==> config.mk <==
export PLATFORM = ihp-sg13g2
export DESIGN_NAME = cmd_stream_bridge
export DESIGN_NICKNAME = d
export VERILOG_FILES = /design/src/rtl/cmd_stream_bridge_pkg.sv /design/src/rtl/cmd_stream_bridge_cmd_res_serializer.sv /design/src/rtl/cmd_stream_bridge.sv
export SDC_FILE = /design/constraint.sdc
export NUM_CORES = 1
export LEC_CHECK = 0
export BUFFER_PORTS_ARGS = -buffer_cell sg13g2_buf_2
export CAP_MARGIN = 25
export CORE_ASPECT_RATIO = 1.4
export CORE_UTILIZATION = 48
export CTS_CLUSTER_SIZE = 6
export DETAILED_ROUTE_END_ITERATION = 10
export PLACE_DENSITY = 0.75
export SYNTH_ARGS = -nofsm -noshare
export SYNTH_HDL_FRONTEND = slang
export SYNTH_SLANG_ARGS = --single-unit
==> constraint.sdc <==
create_clock -name clk -period 1.25 [get_ports clk]
set_clock_uncertainty 0.1 [all_clocks]
set_input_delay 0.0625 -clock clk [delete_from_list [all_inputs] [get_ports clk]]
set_output_delay 0.0625 -clock clk [all_outputs]
set_load 0.1 [all_outputs]
==> src/rtl/cmd_stream_bridge_pkg.sv <==
// Shared command/response codes and bridge state encodings for the host
// byte-stream front end of the arena command port.
package cmd_stream_bridge_pkg;

   typedef logic [2:0] opcode_t;

   // Command opcodes understood by top
   localparam opcode_t CMD_NOP        = 3'd0;
   localparam opcode_t CMD_SEED       = 3'd1;
   localparam opcode_t CMD_ADVANCE    = 3'd2;
   localparam opcode_t CMD_READ_CELL  = 3'd3;
   localparam opcode_t CMD_WRITE_CELL = 3'd4;

   // Response status bytes returned to the host
   localparam logic [7:0] RSP_OK      = 8'h00;
   localparam logic [7:0] RSP_BAD_HDR = 8'hE1;
   localparam logic [7:0] RSP_TIMEOUT = 8'hE2;

   // Bridge FSM state encodings
   localparam logic [2:0] ST_RX_HDR    = 3'd0;
   localparam logic [2:0] ST_RX_ARG    = 3'd1;
   localparam logic [2:0] ST_ISSUE     = 3'd2;
   localparam logic [2:0] ST_WAIT_LOW  = 3'd3;
   localparam logic [2:0] ST_WAIT_DONE = 3'd4;
   localparam logic [2:0] ST_TX_STATUS = 3'd5;
   localparam logic [2:0] ST_TX_RES    = 3'd6;
   localparam logic [2:0] ST_TX_ERR    = 3'd7;

   // A header is well formed when its reserved upper bits are all zero
   function automatic logic hdr_ok(input logic [7:0] hdr);
      return (hdr[7:3] == 5'd0);
   endfunction

endpackage

==> src/rtl/cmd_stream_bridge_cmd_res_serializer.sv <==
// Response serializer: loads a status byte plus optional 32-bit result and
// presents them MSB first, one byte per host handshake. tx_data is a
// register, so it never depends combinationally on tx_ready.
module cmd_res_serializer
   import cmd_stream_bridge_pkg::*;
(
   input  logic        clk,
   input  logic        reset,
   input  logic        load,
   input  logic        load_single,
   input  logic [7:0]  load_status,
   input  logic [31:0] load_res,
   input  logic        advance,
   output logic [7:0]  tx_data,
   output logic        last
);

   logic [7:0]  tx_data_r;
   logic [31:0] shift_r;
   logic [2:0]  remain_r;

   // Load a new response or step to the next byte after each transfer
   always_ff @(posedge clk) begin
      if (reset) begin
         tx_data_r <= 8'h00;
         shift_r   <= 32'h0000_0000;
         remain_r  <= 3'd0;
      end else if (load) begin
         tx_data_r <= load_status;
         shift_r   <= load_single ? 32'h0000_0000 : load_res;
         remain_r  <= load_single ? 3'd0 : 3'd4;
      end else if (advance) begin
         tx_data_r <= shift_r[31:24];
         shift_r   <= {shift_r[23:0], 8'h00};
         remain_r  <= (remain_r != 3'd0) ? (remain_r - 3'd1) : 3'd0;
      end else begin
         tx_data_r <= tx_data_r;
         shift_r   <= shift_r;
         remain_r  <= remain_r;
      end
   end

   assign tx_data = tx_data_r;
   assign last    = (remain_r == 3'd0);

endmodule

==> src/rtl/cmd_stream_bridge.sv <==
// Host byte-stream bridge: collects 5-byte command frames, issues them to
// top as a single cmd/cmd_arg0 strobe, waits for completion and streams the
// status plus 32-bit result back to the host.
module cmd_stream_bridge
   import cmd_stream_bridge_pkg::*;
#(
   parameter int RX_TIMEOUT    = 1000000,
   parameter int TIMEOUT_WIDTH = 20
)
(
   input  logic        clk,
   input  logic        reset,
   input  logic [7:0]  rx_data,
   input  logic        rx_valid,
   output logic        rx_ready,
   output logic [7:0]  tx_data,
   output logic        tx_valid,
   input  logic        tx_ready,
   output logic [2:0]  cmd,
   output logic [31:0] cmd_arg0,
   output logic        cmd_valid,
   input  logic        cmd_ready,
   input  logic [31:0] cmd_res,
   output logic        busy
);

   logic [2:0]               state_r;
   logic [2:0]               state_nxt_s;
   logic [2:0]               cmd_r;
   logic [31:0]              arg_r;
   logic [1:0]               byte_idx_r;
   logic [TIMEOUT_WIDTH-1:0] to_cnt_r;
   logic                     rx_fire_s;
   logic                     tx_fire_s;
   logic                     timeout_hit_s;
   logic                     ser_load_s;
   logic                     ser_single_s;
   logic [7:0]               ser_status_s;
   logic                     ser_last_s;

   assign rx_ready      = ((state_r == ST_RX_HDR) || (state_r == ST_RX_ARG)) && !reset;
   assign tx_valid      = (state_r == ST_TX_STATUS) || (state_r == ST_TX_RES) ||
                          (state_r == ST_TX_ERR);
   assign busy          = (state_r == ST_ISSUE) || (state_r == ST_WAIT_LOW) ||
                          (state_r == ST_WAIT_DONE);
   assign cmd_valid     = (state_r == ST_ISSUE) && cmd_ready;
   assign rx_fire_s     = rx_valid && rx_ready;
   assign tx_fire_s     = tx_valid && tx_ready;
   assign timeout_hit_s = (to_cnt_r == TIMEOUT_WIDTH'(RX_TIMEOUT - 1));
   assign cmd           = cmd_r;
   assign cmd_arg0      = arg_r;

   // Next-state decode and serializer load requests
   always_comb begin
      state_nxt_s  = state_r;
      ser_load_s   = 1'b0;
      ser_single_s = 1'b0;
      ser_status_s = RSP_OK;
      case (state_r)
         ST_RX_HDR: begin
            if (rx_fire_s) begin
               if (hdr_ok(rx_data)) begin
                  state_nxt_s = ST_RX_ARG;
               end else begin
                  state_nxt_s  = ST_TX_ERR;
                  ser_load_s   = 1'b1;
                  ser_single_s = 1'b1;
                  ser_status_s = RSP_BAD_HDR;
               end
            end else begin
               state_nxt_s = ST_RX_HDR;
            end
         end
         ST_RX_ARG: begin
            // An accepted byte wins over a simultaneous expiry
            if (rx_fire_s) begin
               state_nxt_s = (byte_idx_r == 2'd3) ? ST_ISSUE : ST_RX_ARG;
            end else if (timeout_hit_s) begin
               state_nxt_s  = ST_TX_ERR;
               ser_load_s   = 1'b1;
               ser_single_s = 1'b1;
               ser_status_s = RSP_TIMEOUT;
            end else begin
               state_nxt_s = ST_RX_ARG;
            end
         end
         ST_ISSUE: begin
            state_nxt_s = cmd_ready ? ST_WAIT_LOW : ST_ISSUE;
         end
         ST_WAIT_LOW: begin
            state_nxt_s = ST_WAIT_DONE;
         end
         ST_WAIT_DONE: begin
            if (cmd_ready) begin
               state_nxt_s  = ST_TX_STATUS;
               ser_load_s   = 1'b1;
               ser_status_s = RSP_OK;
            end else begin
               state_nxt_s = ST_WAIT_DONE;
            end
         end
         ST_TX_STATUS: begin
            state_nxt_s = tx_fire_s ? ST_TX_RES : ST_TX_STATUS;
         end
         ST_TX_RES: begin
            state_nxt_s = (tx_fire_s && ser_last_s) ? ST_RX_HDR : ST_TX_RES;
         end
         ST_TX_ERR: begin
            state_nxt_s = tx_fire_s ? ST_RX_HDR : ST_TX_ERR;
         end
         default: begin
            state_nxt_s = ST_RX_HDR;
         end
      endcase
   end

   // State, opcode/argument capture and inter-byte timeout counter
   always_ff @(posedge clk) begin
      if (reset) begin
         state_r    <= ST_RX_HDR;
         cmd_r      <= 3'd0;
         arg_r      <= 32'h0000_0000;
         byte_idx_r <= 2'd0;
         to_cnt_r   <= '0;
      end else begin
         state_r <= state_nxt_s;
         if ((state_r == ST_RX_HDR) && rx_fire_s && hdr_ok(rx_data)) begin
            cmd_r      <= rx_data[2:0];
            byte_idx_r <= 2'd0;
         end else if ((state_r == ST_RX_ARG) && rx_fire_s) begin
            arg_r      <= {arg_r[23:0], rx_data};
            byte_idx_r <= byte_idx_r + 2'd1;
         end else begin
            cmd_r      <= cmd_r;
            byte_idx_r <= byte_idx_r;
         end
         if ((state_r == ST_RX_ARG) && !rx_fire_s && !timeout_hit_s) begin
            to_cnt_r <= to_cnt_r + {{(TIMEOUT_WIDTH-1){1'b0}}, 1'b1};
         end else begin
            to_cnt_r <= '0;
         end
      end
   end

   cmd_res_serializer u_ser (
      .clk         (clk),
      .reset       (reset),
      .load        (ser_load_s),
      .load_single (ser_single_s),
      .load_status (ser_status_s),
      .load_res    (cmd_res),
      .advance     (tx_fire_s),
      .tx_data     (tx_data),
      .last        (ser_last_s)
   );

endmodule
==> run summary, run 1 <==
The flow ran to the end, but the final reports show violations. The final reports fail on fanout limit, setup timing. In this run the deepest clock path goes through 2 buffers. The fraction of Metal2 tracks used by global routing came out at 0.257. The count of cells along the worst hold path is 3, and the logic depth of the worst register-to-register path is 7. Setup violations remaining at the end of the flow were counted as 37.

CTS placed an instance of sg13g2_buf_8 at the clock tree root. Setup repair after global routing could not meet its margin everywhere. Clock tree synthesis found a total of 103 sinks.

The largest fanout on the critical path was 5. The synthesized instance count was 518. The data arrival time of the worst path is 1.37 ns.

During tapcell insertion the tool placed 0 well taps. The die outline height was 198 µm; the number of buffer cells added on primary ports was 91. For the total wirelength of the detailed-routed design, the log shows 19,800 µm.

The average routed wire per standard cell is 22.9 µm, and the maximum achievable frequency is 769 MHz. The final number of max-transition violations was 0; the worst slack at placement was -0.158 ns. The count of nets left with antenna violations once routing finished came out at 0. The number of cell rows was 42.

The final core utilization was 0.736; the first-pass detailed-route iteration total was 4. For the number of antenna violations at the first check in global routing, the log shows 0. The finished layout holds 864 standard cells, fillers aside. The global routing stage identified its most utilized layer as Metal2. The core region area was 0.0184 mm²; the leakage power figure was 422 nW.

Compared with the post-synthesis result, the final layout area differs by 48.1%. The full die area was 0.0301 mm²; the average via count per standard cell was 5.24. The worst relative slew slack is 0.891, and the H-tree depth is 4. In this run the register-to-register setup slack is -0.05 ns. The Metal4 track demand over resource is 0.00229, and the number of diodes added for antenna fixing is 0. The post-synthesis register bit count is 103. TritonCTS built the clock tree.

Across all hold checks on the routed design, the worst slack comes to 0.0401 ns. After layout, the minimum clock period comes to 1.30 ns. The number of remaining DRC errors came out at 0. Fraction of layout instances using a drive strength above 1: 0.265.

The ratio of final minimum period to clock period was 1.04. The detailed router placed 4,527 vias in this run. For the fraction of the yosys area taken by sequential cells, the log shows 0.551. Summing every instance area after synthesis gives 0.00916 mm². The via count of the first global-routing pass is 4,553, and the number of buffers created by CTS is 17.

The logs give 0.29 ns for the clock latency reported for the late side of the worst-skew pair and 191 for the DRC marker count from the first detailed-route iteration. The worst hold path terminates at cmd_arg0[7]. The kind of end point of the critical path was a flop. All-layer global routing usage: 0.0875. Detailed placement finished with a half-perimeter wire length of 14,300 µm. The max-cap violation count came out at 0.

The floorplan step set the die width to 152 µm. The effective utilization at floorplan was 0.497. After synthesis, the mean cell area works out to 17.7 µm². The run gives 0.110 as the routing usage on Metal3. At the pin with the least slew margin, the transition time is 0.272 ns. The run gives 1 as the Yosys warning count. The type of the tightest min-delay check is in2reg.

Global routing finished with a remaining overflow of 0. The worst-case IR drop observed on VDD is 0.0157 V. In this run the most critical hold path is launched from rx_data[7]. The logs give -0.0501 ns for the worst setup margin and 30 for the number of distinct standard cells referenced by the synthesized netlist. For this design the ratio of total power to cell area is 647 mW/mm². The run gives 0 as the count of final hold-check violations. STA classifies the critical path startpoint as a flop.

The first global-routing pass estimated 30,300 µm of wire. The tools report the number of placed I/O pins as 92. The run gives 1 as the number of max-fanout violations in the final report. The library cell used most frequently in the layout, excluding fill and tap cells, is sg13g2_buf_2. The worst register-to-register path ends at to_cnt_r[19].

The final layout contains 902 nets. After clock tree synthesis, the clock-pin slew on the worst setup and hold paths is 0.03 ns. The largest net degree at the start of global routing came out at 17. The number of placed instances, taps included, is 776. For the required time of the critical path, the log shows 1.32 ns. Routability-driven placement finished with a final weighted congestion of 0.541.

The tools report the critical register-to-register path startpoint as to_cnt_r[10]. The classification of the worst setup path is reg2reg. In the layout the commonest cells are 107 x sg13g2_buf_2, 103 x sg13g2_tiehi, 99 x sg13g2_dfrbpq_1.
-- synth_stat cells (all sizes together) --
cell    number  area [µm²]
dfrbpq     103        5050
nor2        82         610
nand2       81         588
a21oi       47         426
buf         35         417
nor3        31         281
mux2        30         544
nand3       16         145
and2        14         127
xor2        14         203
a21o         9         114
nor2b        9        88.9
nor4         9         163
nand4        8        87.1
xnor2        6        87.1
nand2b       5        50.8
a22oi        4        43.4
inv          4        21.8
and3         3        38.1
o21ai        3        27.2
or2          2        18.1
or4          2        29.0
tiehi        1        7.26
-- stage by stage --
step                      cell area (µm²)  total power [mW]  TNS [ns]
after floorplan                      9910              5.32         0
after CTS                           13000              8.65    -0.414
after global placement              11200              5.56     -3.14
after detailed placement            11200              5.58     -4.87
final                               13600              8.78    -0.426
after global routing                13600              9.01     -4.20
-- worst max-delay path, stage by stage, from the launching register on --
cell and delay [ns]:
sg13g2_dfrbpq_1 0.19, sg13g2_buf_1 0.12, sg13g2_nand4_1 0.16, sg13g2_nor4_2 0.16
sg13g2_buf_2 0.14, sg13g2_nand4_1 0.12, sg13g2_xor2_1 0.13, sg13g2_nor2_1 0.06
-- registers in the layout, summed over array words and instances (netlist names) --
| register | flops |
|---|---|
| to_cnt_r | 20 |
| u_ser.tx_data | 8 |
| cmd_arg0 | 32 |
| state_r | 3 |
| u_ser.remain_r | 3 |
| byte_idx_r | 2 |
| u_ser.shift_r | 32 |
| cmd | 3 |
-- per-layer routing --
metal,vias to the layer above,wire [µm]
Metal5,-,0
Metal4,2,717
Metal2,2009,11900
Metal1,2416,-
Metal3,100,7110
-- what timing repair did --
item                                    CTS  global route
setup buffers                            12            12
endpoints found under the setup margin   77            83
endpoints found under the hold margin    49             0
hold buffers                             43             0
pin swaps                                29            63
resized for setup                        33            73
-- cell type report --
class	count	area, µm²
clock buffer	17	749
timing repair buffer	253	2960
fill	763	4870
clock inverter	9	49.0
sequential	103	5050
multi-input combinational	375	3990
inverter	4	21.8
tie	103	748
-- kinds of logic (layout without fill, tap and decap cells) --
kind of cell    count (synthesis)  count (layout)  share of synthesized area
simple gates                  262             262                      0.243
flops                         103             103                      0.551
compound gates                 63              63                     0.0667
buf+inv                        39             283                     0.0479
mux                            30              30                     0.0594
xor+xnor                       20              20                     0.0317
other cells                     1             103                   0.000792
-- where the power goes --
part | total [mW] | internal, mW | switching (mW)
logic | 1.17 | 0.547 | 0.620
clock network | 2.91 | 1.94 | 0.969
registers | 4.70 | 4.64 | 0.0604
-- how the worst max path moves through the flow --
stage	end	cells past startpoint	slack, ns	startpoint
floorplan	u_ser.shift_r[11]	8	0.02	to_cnt_r[6]
global placement	u_ser.shift_r[15]	7	-0.12	to_cnt_r[16]
detailed placement	u_ser.shift_r[22]	7	-0.16	to_cnt_r[16]
CTS	to_cnt_r[19]	7	-0.05	to_cnt_r[3]
global route	to_cnt_r[19]	7	-0.15	to_cnt_r[3]
finish	to_cnt_r[19]	7	-0.05	to_cnt_r[10]
(Power assumes the default switching activity.)
==> run 2: changes to the inputs <==
--- a/config.mk
+++ b/config.mk
@@ -15,3 +15,4 @@
 export SYNTH_ARGS = -nofsm -noshare
 export SYNTH_HDL_FRONTEND = slang
 export SYNTH_SLANG_ARGS = --single-unit
+export TNS_END_PERCENT = 30
==> constraint.sdc (replaced) <==
create_clock -name clk -period 1.25 [get_ports clk]
set_clock_uncertainty 0.1 [all_clocks]
set_input_delay 0.0625 -clock clk [delete_from_list [all_inputs] [get_ports clk]]
set_output_delay 0.0625 -clock clk [all_outputs]
set_load 0.01 [all_outputs]
==> run summary, run 2 (synthesis gave the netlist of run 1 again) <==
The number of diodes added for antenna fixing is 0 (unchanged). Max-cap violation count: 0 (unchanged). Slowest cell on the critical path: sg13g2_nor4_2 (was sg13g2_dfrbpq_1). For the required time of the critical path, the log shows 1.32 ns (about the same).

The data arrival time of the worst path came out at 1.34 ns (was 1.37 ns). The net total in the final layout is 895 (was 902), and the deepest clock path buffer count is 2 (unchanged). The average routed wire per standard cell is 23.0 µm (was 22.9 µm), and the CTS clock-pin slew for the worst setup and hold paths is 0.03 ns (about the same). The run gives -0.0221 ns (was -0.0501 ns) as the worst setup margin.

Failing checks: hold timing, fanout limit, setup timing (was fanout limit, setup timing). The tools report the number of clock sinks as 103 (unchanged). The total wirelength of the detailed-routed design is 19,700 µm (was 19,800 µm).

The run gives 17 (unchanged) as the largest net degree at the start of global routing. The hold path endpoint was to_cnt_r[5] (was cmd_arg0[7]). The first-pass detailed-route iteration total was 4 (unchanged); the number of antenna violations at the first check in global routing was 0 (unchanged).

The tools report the capture instance of the worst register-to-register path as to_cnt_r[17] (was to_cnt_r[19]). The worst-margin pin slew was 0.205 ns (was 0.272 ns). TritonCTS built the clock tree. Number of remaining DRC errors: 0 (unchanged). Maximum single-stage delay on the critical path: 0.24 ns (was 0.19 ns).

The DRC marker count from the first detailed-route iteration is 211 (was 191). The estimated wirelength of the detail-placed design was 14,400 µm (was 14,300 µm). For the global placement routability congestion, the log shows 0.542 (was 0.541). Type of the tightest min-delay check: in2reg (unchanged). The logs give -0.02 ns (was -0.05 ns) for the internal reg-to-reg setup slack and 1 (was 0) for the count of final hold-check violations.

The run gives 786 MHz (was 769 MHz) as the maximum achievable frequency. The final number of max-transition violations is 0 (unchanged). The tools report the clock tree root buffer cell as sg13g2_buf_8 (unchanged). The remaining global-route overflow was 0 (unchanged). The tools report the full die area as 0.0301 mm² (unchanged). The run gives 8 (was 37) as the number of failing setup endpoints in the final timing report.

The logs give 0.0184 mm² (unchanged) for the core region area and 4 (unchanged) for the H-tree depth. The count of nets left with antenna violations after detail routing was 0 (unchanged); the number of standard cells in the layout, taps in and fillers out was 857 (was 864). The die outline height came out at 198 µm (unchanged). Commonest cells after routing, fill and taps aside: 112 x sg13g2_buf_2, 103 x sg13g2_tiehi, 99 x sg13g2_dfrbpq_1 (was 107 x sg13g2_buf_2, 103 x sg13g2_tiehi, 99 x sg13g2_dfrbpq_1). Average via count per standard cell: 5.24 (about the same). The number of buffer cells added on primary ports is 91 (unchanged), and the number of placed I/O pins is 92 (unchanged). The most common cell after layout, fill and taps aside was sg13g2_buf_2 (unchanged). The number of instances in the placed design is 775 (was 776), and the maximum vdd drop is 0.0101 V (was 0.0157 V). Number of well taps: 0 (unchanged). The run gives 4,596 (was 4,553) as the via count of the first global-routing pass. The run finished, with violations left. The ratio of final minimum period to clock period is 1.02 (was 1.04). The run gives 0.719 (was 0.736) as the final core utilization.

Setup repair after global routing could not meet its margin everywhere. The die outline width works out to 152 µm (unchanged). The fill cell total of the finished layout was 792 (was 763).

The run gives 4,489 (was 4,527) as the total number of vias. The tools report the number of cell rows as 42 (unchanged). All-layer global routing usage: 0.0882 (was 0.0875).

The critical register-to-register path startpoint was to_cnt_r[10] (unchanged). Largest fanout on the critical path: 5 (unchanged). For the worst relative slew slack, the log shows 0.918 (was 0.891). The tools report the effective utilization at floorplan as 0.497 (unchanged). The count of cells along the worst hold path was 2 (was 3); the register area was 0.00505 mm² (unchanged). The global-route wire length before repair is 30,400 µm (was 30,300 µm), and the relative area change from synthesis to final layout is 44.6% (was 48.1%). The kind of end point of the critical path is a flop (unchanged). The power per cell area was 643 mW/mm² (was 647 mW/mm²); the post-route worst hold slack was -0.00852 ns (was 0.0401 ns). For the leakage power figure, the log shows 431 nW (was 422 nW).

The classification of the worst setup path is reg2reg (unchanged). The startpoint type of the worst setup path is a flop (unchanged). Cell Chain, Critical Path: buf_2, nand4_1, nor4_2, buf_1, nand3_1, xor2_1, nor2_1 (was buf_1, nand4_1, nor4_2, buf_2, nand4_1, xor2_1, nor2_1). Number of buffers created by CTS: 17 (unchanged). The hold path startpoint was rx_valid (was rx_data[7]). The number of max-fanout violations in the final report is 1 (unchanged), and the clock latency reported for the late side of the worst-skew pair is 0.30 ns (was 0.29 ns). The logic depth of the worst register-to-register path was 7 (unchanged). The multi-input combinational cell area was 0.00384 mm² (was 0.00399 mm²); the shortest clock period the worst path allows after layout was 1.27 ns (was 1.30 ns).

Fraction of layout instances using a drive strength above 1: 0.235 (was 0.265).
run 2: changes by cell type in the layout (fill, tap and decap cells not counted), sizes merged:
cell | previous run | this run
dlygate4sd3 | 42 | 38
buf | 227 | 221
dlygate4sd2 | 1 | 4
run 2: worst max-delay path, delay by kind of cell, from the launching register on:
family	cells	cell delay (ns)
xor gates and xnor gates	1	0.12
buffers and inverters	2	0.21
DFF	1	0.19
and+or+nand+nor	4	0.53
run 2: worst max-delay path by stage:
stage | start | end | slack (ns) | cells after the start
final | to_cnt_r[10] | to_cnt_r[17] | -0.02 | 7
after global placement | to_cnt_r[16] | u_ser.shift_r[2] | -0.08 | 7
after CTS | to_cnt_r[2] | to_cnt_r[19] | -0.05 | 6
after global routing | to_cnt_r[1] | to_cnt_r[19] | -0.10 | 6
after floorplan | to_cnt_r[6] | u_ser.shift_r[11] | 0.02 | 8
after detailed placement | rx_data[4] | u_ser.shift_r[22] | -0.12 | 7
run 2: cell type report:
type	instances	area share
timing repair buffer	246	0.211
inverter	4	0.00164
tie	103	0.0564
multi-input combinational	375	0.290
clock buffer	17	0.0565
clock inverter	9	0.00370
sequential	103	0.381
run 2: routing by layer:
layer / GRT usage / vias up / wire length (µm)
Metal2: 0.253 / 1988 / 11700
Metal1: - / 2390 / -
Metal5: 0 / - / 0
Metal4: 0 / 0 / 714
Metal3: 0.118 / 111 / 7340
run 2: timing repair:
action / 4_1_cts / 5_1_grt
hold buffers: 42 / 0
gates resized for setup: 10 / 61
setup buffers: 4 / 13
hold endpoints to repair: 46 / 0
endpoints found under the setup margin: 40 / 75
pin swaps: 16 / 30
run 2: stage by stage:
| stage | setup WS (ns) | setup TNS (ns) | hold slack, ns | power, mW | area [µm²] |
|---|---|---|---|---|---|
| floorplan | 0.0203 | 0 | 0.0238 | 5.18 | 9900 |
| global placement | -0.0807 | -2.27 | 0.121 | 5.42 | 11200 |
| detailed placement | -0.117 | -2.91 | 0.125 | 5.44 | 11200 |
| CTS | -0.0522 | -0.853 | 0.000289 | 8.45 | 12800 |
| global route | -0.100 | -2.49 | 0.00508 | 8.80 | 13300 |
| finish | -0.0221 | -0.0506 | -0.00852 | 8.53 | 13300 |
run 2: power breakdown:
group | switching, mW | internal, mW
Sequential | 0.0576 | 4.64
Combinational | 0.448 | 0.475
Clock | 0.969 | 1.94
Total | 1.47 | 7.05
==> run 3: changes to the inputs <==
--- a/config.mk
+++ b/config.mk
@@ -7,11 +7,11 @@
 export LEC_CHECK = 0
 export BUFFER_PORTS_ARGS = -buffer_cell sg13g2_buf_2
 export CAP_MARGIN = 25
-export CORE_ASPECT_RATIO = 1.4
 export CORE_UTILIZATION = 48
 export CTS_CLUSTER_SIZE = 6
 export DETAILED_ROUTE_END_ITERATION = 10
 export PLACE_DENSITY = 0.75
+export SETUP_SLACK_MARGIN = 0.15
 export SYNTH_ARGS = -nofsm -noshare
 export SYNTH_HDL_FRONTEND = slang
 export SYNTH_SLANG_ARGS = --single-unit
==> run summary, run 3 (synthesis gave the netlist of run 1 again) <==
The average via count per standard cell was 5.26 (was 5.24); the worst-margin pin slew was 0.266 ns (was 0.205 ns). The capture point of the worst path is u_ser.shift_r[22] (was to_cnt_r[17]). The logs give 1.44 ns (was 1.34 ns) for the data arrival time of the worst path and 764 (was 775) for the number of instances in the placed design. The total number of cells along the worst setup path works out to 7 (unchanged).

The fraction of layout instances using a drive strength above 1 came out at 0.354 (was 0.235). For the number of diodes added for antenna fixing, the log shows 0 (unchanged). The area of all placed cells without fillers was 0.0133 mm² (about the same); the leakage power figure was 441 nW (was 431 nW). The kind of end point of the critical path was a flop (unchanged). Power per cell area: 564 mW/mm² (was 643 mW/mm²). The count of final hold-check violations was 0 (was 1); the die outline width was 173 µm (was 152 µm). The total power consumption of the routed design is 7.50 mW (was 8.53 mW).

Failing checks: fanout limit, setup timing (was hold timing, fanout limit, setup timing). The number of antenna violations at the first check in global routing is 0 (unchanged). The largest net degree at the start of global routing came out at 17 (unchanged). The most common cell after layout, fill and taps aside was sg13g2_buf_2 (unchanged).

The worst relative slew slack is 0.894 (was 0.918). Cell Chain, Critical Path: and2_1, nand4_1, buf_2, or4_1, nand3_1, buf_4, nor3_1 (was buf_2, nand4_1, nor4_2, buf_1, nand3_1, xor2_1, nor2_1). The relative area change from synthesis to final layout was 45.2% (was 44.6%); the number of cell rows was 36 (was 42). The final number of max-transition violations is 0 (unchanged). For the effective utilization at floorplan, the log shows 0.489 (was 0.497). TritonCTS built the clock tree. The logs give 0.0111 mm² (was 0.0112 mm²) for the post-detailed-placement cell area and 0.0300 mm² (was 0.0301 mm²) for the full die area.

Source of the critical timing path: to_cnt_r[19] (was to_cnt_r[10]). The logs give 0.0877 (was 0.0882) for the all-layer global routing usage and 17 (unchanged) for the number of buffers created by CTS. The total Metal4 wirelength after detailed routing came out at 593 µm (was 714 µm). The worst setup margin came out at -0.0702 ns (was -0.0221 ns).

The startpoint type of the worst setup path was a flop (unchanged). Setup repair after global routing could not meet its margin everywhere. The number of max-fanout violations in the final report is 1 (unchanged), and the average routed wire per standard cell is 22.7 µm (was 23.0 µm). The run gives 4,534 (was 4,489) as the total number of vias. The Metal2 wire length was 11,300 µm (was 11,700 µm).

Type of the tightest min-delay check: in2reg (unchanged). The shortest clock period the worst path allows after layout was 1.32 ns (was 1.27 ns); the first-pass detailed-route iteration total was 4 (unchanged). The logs give -0.07 ns (was -0.02 ns) for the internal reg-to-reg setup slack and 894 (was 895) for the net total in the final layout.

The run gives 0.0178 V (was 0.0101 V) as the maximum vdd drop. The maximum achievable frequency is 757 MHz (was 786 MHz). The family with the most delay on the worst path was simple AND/OR/NAND/NOR gates (unchanged).

The CTS clock-pin slew for the worst setup and hold paths came out at 0.04 ns (was 0.03 ns). The total wirelength of the detailed-routed design is 19,500 µm (was 19,700 µm), and the number of buffers and inverters on the critical path is 2 (unchanged). The tools report the critical register-to-register path startpoint as to_cnt_r[19] (was to_cnt_r[10]). Number of placed I/O pins: 92 (unchanged).

Commonest cells after routing, fill and taps aside: 123 x sg13g2_buf_2, 103 x sg13g2_tiehi, 93 x sg13g2_dfrbpq_1 (was 112 x sg13g2_buf_2, 103 x sg13g2_tiehi, 99 x sg13g2_dfrbpq_1). The tools report the global-route wire length before repair as 30,800 µm (was 30,400 µm). The logs give -0.115 ns (was -0.117 ns) for the worst slack at placement and 836 (was 792) for the fill cell total of the finished layout. The clock latency reported for the late side of the worst-skew pair was 0.34 ns (was 0.30 ns); the via count of the first global-routing pass was 4,670 (was 4,596). The capture instance of the worst register-to-register path was u_ser.shift_r[22] (was to_cnt_r[17]). The global placement routability congestion is 0.540 (was 0.542), and the number of remaining DRC errors is 0 (unchanged). The routed wire length on Metal3 was 7690 µm (was 7340 µm); the largest fanout on the critical path was 8 (was 5). The DRC marker count from the first detailed-route iteration was 216 (was 211); the die outline height was 173 µm (was 198 µm). The maximum single-stage delay on the critical path is 0.24 ns (about the same).

The logic depth of the worst register-to-register path came out at 7 (unchanged). Max-cap violation count: 0 (unchanged). For the H-tree depth, the log shows 4 (unchanged).

The clock tree root buffer cell was sg13g2_buf_4 (was sg13g2_buf_8). The number of well taps is 0 (unchanged). Number of buffer cells added on primary ports: 91 (unchanged). The number of clock sinks is 103 (unchanged), and the core region area is 0.0187 mm² (was 0.0184 mm²). The slowest cell on the critical path is sg13g2_or4_1 (was sg13g2_nor4_2). The required time of the critical path came out at 1.37 ns (was 1.32 ns). The run gives 0 (unchanged) as the count of nets left with antenna violations after detail routing.

The remaining global-route overflow was 0 (unchanged). The classification of the worst setup path is reg2reg (unchanged). The run finished, with violations left. The run gives 862 (was 857) as the number of standard cells in the layout, taps in and fillers out. The ratio of final minimum period to clock period was 1.06 (was 1.02). The tools report the estimated wirelength of the detail-placed design as 13,600 µm (was 14,400 µm). The logs give 2 (unchanged) for the deepest clock path buffer count and 43 (was 8) for the number of failing setup endpoints in the final timing report.
run 3: timing repair:
| action | 4_1_cts | 5_1_grt |
|---|---|---|
| hold endpoints to repair | 46 | 0 |
| pin swaps | 75 | 64 |
| endpoints found under the setup margin | 105 | 107 |
| setup buffers | 17 | 5 |
| resized for setup | 135 | 36 |
| hold buffers | 44 | 0 |
run 3: area by class of cell:
class | count | area, µm² | area share
Clock buffer | 23 | 435 | 0.0327
Clock inverter | 9 | 49.0 | 0.00368
Inverter | 4 | 21.8 | 0.00164
Multi-Input combinational cell | 375 | 4250 | 0.319
Sequential cell | 103 | 5060 | 0.381
Tie cell | 103 | 748 | 0.0562
Timing Repair Buffer | 245 | 2740 | 0.206
run 3: per-layer routing:
metal,vias up,part of all wire,track usage
Metal1,2390,-,-
Metal3,98,0.39,0.124
Metal2,2046,0.58,0.241
Metal5,-,0,0
Metal4,0,0.030,0.000150
run 3: worst register-to-register path, stage by stage (launching register included):
cell             delay (ns)
sg13g2_dfrbpq_1        0.19
sg13g2_and2_1          0.09
sg13g2_nand4_1         0.12
sg13g2_buf_2           0.12
sg13g2_or4_1           0.24
sg13g2_nand3_1         0.13
sg13g2_buf_4           0.16
sg13g2_nor3_1          0.06
run 3: how the worst min path moves through the flow:
stage             start               end  slack (ns)  depth (start not counted)
2_1_floorplan  rx_valid       to_cnt_r[5]        0.02                          1
3_3_place_gp   rx_valid       to_cnt_r[5]        0.14                          2
3_5_place_dp   rx_valid       to_cnt_r[5]        0.14                          2
4_1_cts        rx_valid  u_ser.tx_data[0]       0.005                          6
5_1_grt        rx_valid  u_ser.tx_data[0]        0.02                          6
6_report       rx_valid  u_ser.tx_data[0]        0.03                          6
run 3: per-stage QoR:
step	util	setup TNS, ns	hold WS (ns)
final	0.710	-1.81	0.0263
after global routing	0.710	-6.10	0.0239
after CTS	0.695	-0.594	0.00547
after detailed placement	0.592	-2.00	0.142
after global placement	0.592	-0.972	0.137
after floorplan	-	0	0.0238
run 3: power breakdown:
| part | internal (mW) | switching (mW) |
|---|---|---|
| clock | 1.04 | 0.837 |
| combinational | 0.465 | 0.460 |
| sequential | 4.63 | 0.0595 |
| total | 6.14 | 1.36 |
